==> config.mk <==
export PLATFORM = asap7
export DESIGN_NAME = id_ex_stage_reg
export DESIGN_NICKNAME = d
export VERILOG_FILES = /design/src/rtl/id_ex_stage_reg.sv
export SDC_FILE = /design/constraint.sdc
export NUM_CORES = 1
export LEC_CHECK = 0
export BUFFER_PORTS_ARGS = -buffer_cell BUFx4_ASAP7_75t_R
export CAP_MARGIN = 10
export CORE_MARGIN = 2.5
export CORE_UTILIZATION = 35
export CORNER = WC
export CTS_BUF_LIST = BUFx4_ASAP7_75t_R
export DETAILED_ROUTE_END_ITERATION = 7
export MAX_ROUTING_LAYER = M5
export PLACE_DENSITY = 0.61
export SETUP_SLACK_MARGIN = 40.0
export SLEW_MARGIN = 10
export SYNTH_ARGS = -nofsm -noshare
export SYNTH_HDL_FRONTEND = slang
export SYNTH_SLANG_ARGS = --single-unit
==> constraint.sdc <==
# times in ps, capacitances in fF
create_clock -name clk -period 1885 [get_ports clk]
set_input_delay 377 -clock clk [delete_from_list [all_inputs] [get_ports clk]]
set_output_delay 377 -clock clk [all_outputs]
set_load 1 [all_outputs]
==> src/rtl/id_ex_stage_reg.sv <==
// ID/EX pipeline register with load-use hazard detection, bubble insertion, branch flush and hold.
// Optional performance counters are enabled by defining IDEX_PERF_CNT_EN.
module id_ex_stage_reg #(
  parameter int XLEN            = 32,
  parameter int LOAD_USE_STALLS = 1
) (
  input  logic            clk,
  input  logic            rst,
  input  logic            id_valid,
  input  logic [XLEN-1:0] id_pc,
  input  logic [XLEN-1:0] id_rs1_data,
  input  logic [XLEN-1:0] id_rs2_data,
  input  logic [XLEN-1:0] id_imm,
  input  logic [4:0]      id_rs1,
  input  logic [4:0]      id_rs2,
  input  logic [4:0]      id_rd,
  input  logic            id_reg_write,
  input  logic            id_mem_read,
  input  logic            id_mem_write,
  input  logic            id_mem_to_reg,
  input  logic            id_alu_src,
  input  logic            id_branch,
  input  logic [3:0]      id_alu_op,
  input  logic            flush_ex,
  input  logic            ex_stall,
  output logic            ex_valid,
  output logic [XLEN-1:0] ex_pc,
  output logic [XLEN-1:0] ex_rs1_data,
  output logic [XLEN-1:0] ex_rs2_data,
  output logic [XLEN-1:0] ex_imm,
  output logic [4:0]      ex_rs1,
  output logic [4:0]      ex_rs2,
  output logic [4:0]      ex_rd,
  output logic            ex_reg_write,
  output logic            ex_mem_read,
  output logic            ex_mem_write,
  output logic            ex_mem_to_reg,
  output logic            ex_alu_src,
  output logic            ex_branch,
  output logic [3:0]      ex_alu_op,
  output logic            stall_id,
  output logic [31:0]     perf_bubbles,
  output logic [31:0]     perf_flushes
);

  typedef enum logic {RUN, BUBBLE} state_t;

  typedef struct packed {
    logic            valid;
    logic [XLEN-1:0] pc;
    logic [XLEN-1:0] rs1_data;
    logic [XLEN-1:0] rs2_data;
    logic [XLEN-1:0] imm;
    logic [4:0]      rs1;
    logic [4:0]      rs2;
    logic [4:0]      rd;
    logic            reg_write;
    logic            mem_read;
    logic            mem_write;
    logic            mem_to_reg;
    logic            alu_src;
    logic            branch;
    logic [3:0]      alu_op;
  } idex_t;

  state_t     state, state_nxt;
  logic [2:0] cnt, cnt_nxt;
  logic       hz, load_bub, capture;
  idex_t      id_bundle, ex_q;

  assign id_bundle = '{valid: id_valid, pc: id_pc, rs1_data: id_rs1_data,
                       rs2_data: id_rs2_data, imm: id_imm, rs1: id_rs1, rs2: id_rs2,
                       rd: id_rd, reg_write: id_reg_write, mem_read: id_mem_read,
                       mem_write: id_mem_write, mem_to_reg: id_mem_to_reg,
                       alu_src: id_alu_src, branch: id_branch, alu_op: id_alu_op};

  // Both sources are compared regardless of format; an occasional over-stall is harmless.
  assign hz = id_valid & ex_q.valid & ex_q.mem_read & (ex_q.rd != 5'd0) &
              ((ex_q.rd == id_rs1) | (ex_q.rd == id_rs2));

  assign stall_id = ~rst & (ex_stall | ((state == RUN) & hz & ~flush_ex) |
                            ((state == BUBBLE) & ~flush_ex));

  always_comb begin
    state_nxt = state;
    cnt_nxt   = cnt;
    load_bub  = 1'b0;
    capture   = 1'b0;
    if (ex_stall) begin
      // Full freeze: a flush presented during a hold is re-asserted by EX afterwards.
    end else if (flush_ex) begin
      load_bub  = 1'b1;
      state_nxt = RUN;
      cnt_nxt   = 3'd0;
    end else if ((state == RUN) && hz) begin
      load_bub = 1'b1;
      if (LOAD_USE_STALLS > 1) begin
        state_nxt = BUBBLE;
        cnt_nxt   = 3'(LOAD_USE_STALLS - 1);
      end
    end else if (state == BUBBLE) begin
      load_bub = 1'b1;
      cnt_nxt  = cnt - 3'd1;
      if (cnt == 3'd1) state_nxt = RUN;
    end else begin
      capture = 1'b1;
    end
  end

  always_ff @(posedge clk or posedge rst) begin
    if (rst) begin
      state <= RUN;
      cnt   <= 3'd0;
    end else begin
      state <= state_nxt;
      cnt   <= cnt_nxt;
    end
  end

  // ID -> EX boundary; bubbles zero every field so forwarding can never match them.
  always_ff @(posedge clk or posedge rst) begin
    if (rst)           ex_q <= '0;
    else if (load_bub) ex_q <= '0;
    else if (capture)  ex_q <= id_bundle;
  end

  assign ex_valid      = ex_q.valid;
  assign ex_pc         = ex_q.pc;
  assign ex_rs1_data   = ex_q.rs1_data;
  assign ex_rs2_data   = ex_q.rs2_data;
  assign ex_imm        = ex_q.imm;
  assign ex_rs1        = ex_q.rs1;
  assign ex_rs2        = ex_q.rs2;
  assign ex_rd         = ex_q.rd;
  assign ex_reg_write  = ex_q.reg_write;
  assign ex_mem_read   = ex_q.mem_read;
  assign ex_mem_write  = ex_q.mem_write;
  assign ex_mem_to_reg = ex_q.mem_to_reg;
  assign ex_alu_src    = ex_q.alu_src;
  assign ex_branch     = ex_q.branch;
  assign ex_alu_op     = ex_q.alu_op;

`ifdef IDEX_PERF_CNT_EN
  logic bub_evt, flush_evt;
  assign bub_evt   = ~ex_stall & ~flush_ex & (((state == RUN) & hz) | (state == BUBBLE));
  assign flush_evt = ~ex_stall & flush_ex;

  always_ff @(posedge clk or posedge rst) begin
    if (rst) begin
      perf_bubbles <= 32'd0;
      perf_flushes <= 32'd0;
    end else begin
      if (bub_evt)   perf_bubbles <= perf_bubbles + 32'd1;
      if (flush_evt) perf_flushes <= perf_flushes + 32'd1;
    end
  end
`else
  assign perf_bubbles = 32'd0;
  assign perf_flushes = 32'd0;
`endif

endmodule

==> flow_summary_export.csv <==
group,metric,value,unit
floorplan,rows,65,
status,status,"complete, no violations",
logic_synthesis,synth_most_common_cell,"BUFx2",
placed_design,place_ws,859,ps
drt,vias_per_cell,6.54,
logic_synthesis,synth_seq_cells,158,
logic_synthesis,yosys.cell_types.count,22,
drt,wl_m4,437,um
critical_path,arrival,648,ps
logic_synthesis,synthXorXnorAreaFrac,1.45,%
drt,vias,7945,
cts,htreeDepth,4,
global_route,grt_pass1_wl,4.74,mm
drt,first_pass_iters,4,
sta,fin_skew,9.35,ps
pwr,total_power,0.150,mW
pwr,seq_power_share,43.0,%
critical_path,end_kind,"primary output",
cts,cts_made_buffers,17,
final_layout,num-fill-cells,1515,
cts,cts_hold_buf,0,
floorplan,num_io_pins,377,
placed_design,dpl.hpwl,2.51,mm
drt,drc,0,
drt,wl,3.30,mm
hold_path,hp-class,"flip-flop to flip-flop",
sta,fin_crit_sh,54.4,%
pwr,pwr-share-comb,26.7,%
logic_synthesis,synth.avg_cell_area,0.143,um^2
sta,fin_tns_setup,0,ps
critical_path,worst-path-max-fanout,66,
logic_synthesis,ys_async_sr_fraction,100,%
sta,max_freq,0.975,GHz
drt,first_iter_violations,304,
sta,worst_slew_pin_slew,273,ps
critical_path,crit_type,"primary input to primary output",
logic_synthesis,synth_comb_area_leader,"buffers and inverters",
final_layout,drive_gt1_share,34.3,%
critical_path,critPathLaunchType,"primary input",
placed_design,place_congestion,0.567,
sta,period_minus_slack,1025,ps
final_layout,nets,1230,
logic_synthesis,syn_inst,778,
drt,antenna_left,0,
logic_synthesis,seq_area_frac_synth,54.0,%
logic_synthesis,ys_top_cells_by_area,"DFFASRHQNx1, AO32x1, BUFx2, INVx1, BUFx3",
floorplan,die_x,22.8,um
pwr,total_leakage_power,1410,nW
logic_synthesis,synthAdderAreaFrac,0,%
floorplan,die_area,520,um^2
final_layout,syn_to_final_growth,25.2,%
placed_design,place_inst,1179,
critical_path,rrSetupSlack,1245,ps
final_layout,diodes,0,
pwr,ir_drop,0.312,mV
logic_synthesis,syn_area,111,um^2
sta,slew_violations,0,
global_route,gr-total-overflow,0,
cts,cts.path.max_buffers,2,
global_route,track_usage,9.58,%
pwr,switchingPower,0.0469,mW
logic_synthesis,synth-compound-area-share,17.3,%
sta,final_hold_viol_count,0,
pwr,power.share.clock,30.3,%
cts,cts-root-buf,"BUFx4",
logic_synthesis,synth_ff_type,"DFFASRHQNx1",
drt,wl_per_cell,2.71,um
logic_synthesis,synthTopCellsByCount,"BUFx2, INVx1, DFFASRHQNx1, AO32x1, BUFx3",
floorplan,die_height,22.8,um
placed_design,io_buffers,312,
logic_synthesis,ys_warn_count,1,
drt,dr_wl_m3,1.38,mm
pwr,p_int,0.101,mW
drt,wl_m2,1.09,mm
logic_synthesis,yosys.area_share.simple,1.18,%
cts,postCtsSetupBuffers,0,
cts,tritoncts,"done",
sta,max_slew_margin,14.6,%
cts,clock_latency,113,ps
floorplan,initial_core_util,35.7,%
sta,worst_hold_slack,97.8,ps
logic_synthesis,yosysTopAreaCell,"DFFASRHQNx1",
cts,clkTransAtPathRegs,38,ps
run,maxCapViolations,0,
sta,layout_setup_ws,860,ps
critical_path,critical_path_required,1508,ps
sta,rsz0062_at_grt,"no",
pwr,p_per_area,1080,mW/mm^2
cts,cts_sinks,158,
global_route,first_global_vias,7243,
floorplan,core_area,311,um^2
cts,cts-resized-gates,0,
final_layout,fin_cells,1215,
logic_synthesis,synth_top_area_share,54.0,%
sta,finalSetupViolations,0,
pwr,p_sw_share,31.3,%
global_route,grt_max_degree,67,
-- cell type report --
type,instances,area (um^2),share of cell area [%]
clock buffers,21,2.14,1.54
inverters,160,7.04,5.07
clock inverters,11,0.860,0.619
flip-flops and latches,158,59.9,43.1
tie cells,222,9.71,6.99
well taps,130,3.79,2.73
multi-input cells,189,22.1,15.9
repair buffers,324,33.4,24.0
-- worst max-delay path, cell delays in order --
cell    delay [ps]
BUFx4           40
INVx4           97
OA21x2          65
AO21x1          26
BUFx4           36
-- placed cells by master, fill, tap and decap left out, drive strengths merged --
cell / synthesis / routed
AO32: 154 / 154
OR5: 2 / 2
DFFASRHQN: 158 / 158
XNOR2: 10 / 10
NAND2: 1 / 1
AND5: 1 / 1
AO21: 6 / 6
OR4: 1 / 1
NOR3: 1 / 1
BUF: 269 / 345
TIELO: 1 / 64
OA21: 3 / 3
INV: 160 / 171
OAI21: 2 / 2
AND3: 3 / 3
TIEHI: 1 / 158
NOR2: 3 / 3
AOI21: 1 / 1
AND2: 1 / 1
-- through the flow --
stage	cell area [um^2]	util, %
finish	139	44.7
global route	139	44.7
CTS	138	44.4
detailed placement	135	43.4
global placement	135	43.4
floorplan	121	-
-- metal layers --
metal	GRT usage, %	vias up	part of all wire, %
M7	-	-	0
M6	-	0	0
M5	5.33	0	12
M4	4.54	257	13
M3	12.7	685	42
M2	14.2	4234	33
M1	-	2769	-
-- final timing paths --
check,to,startpoint,depth (start not counted)
setup / recovery,stall_id,rst,5
hold / removal,ex_imm[18]$_DFFE_PP0P_,ex_imm[18]$_DFFE_PP0P_,2
setup reg to reg,ex_rs2_data[25]$_DFFE_PP0P_,ex_rd[3]$_DFFE_PP0P_,5
hold reg to reg,ex_imm[18]$_DFFE_PP0P_,ex_imm[18]$_DFFE_PP0P_,2
max in group asynchronous,ex_imm[19]$_DFFE_PP0P_,rst,3
min in group asynchronous,ex_rs2[1]$_DFFE_PP0P_,rst,2
-- logic make-up (layout without fill, tap and decap cells) --
kind of cell,Yosys count,after routing
buf+inv,429,516
compound gates,166,166
flops,158,158
simple gates,13,13
xor+xnor,10,10
other cells,2,222
-- power by group through the flow --
| stage | clock (mW) | sequential (mW) | combinational, mW |
|---|---|---|---|
| floorplan | 0 | 0.0660 | 0.0276 |
| global placement | 0 | 0.0660 | 0.0396 |
| detailed placement | 0 | 0.0660 | 0.0397 |
| CTS | 0.0471 | 0.0644 | 0.0398 |
| global route | 0.0496 | 0.0647 | 0.0424 |
| finish | 0.0453 | 0.0644 | 0.0400 |
(Power assumes the default switching activity.)
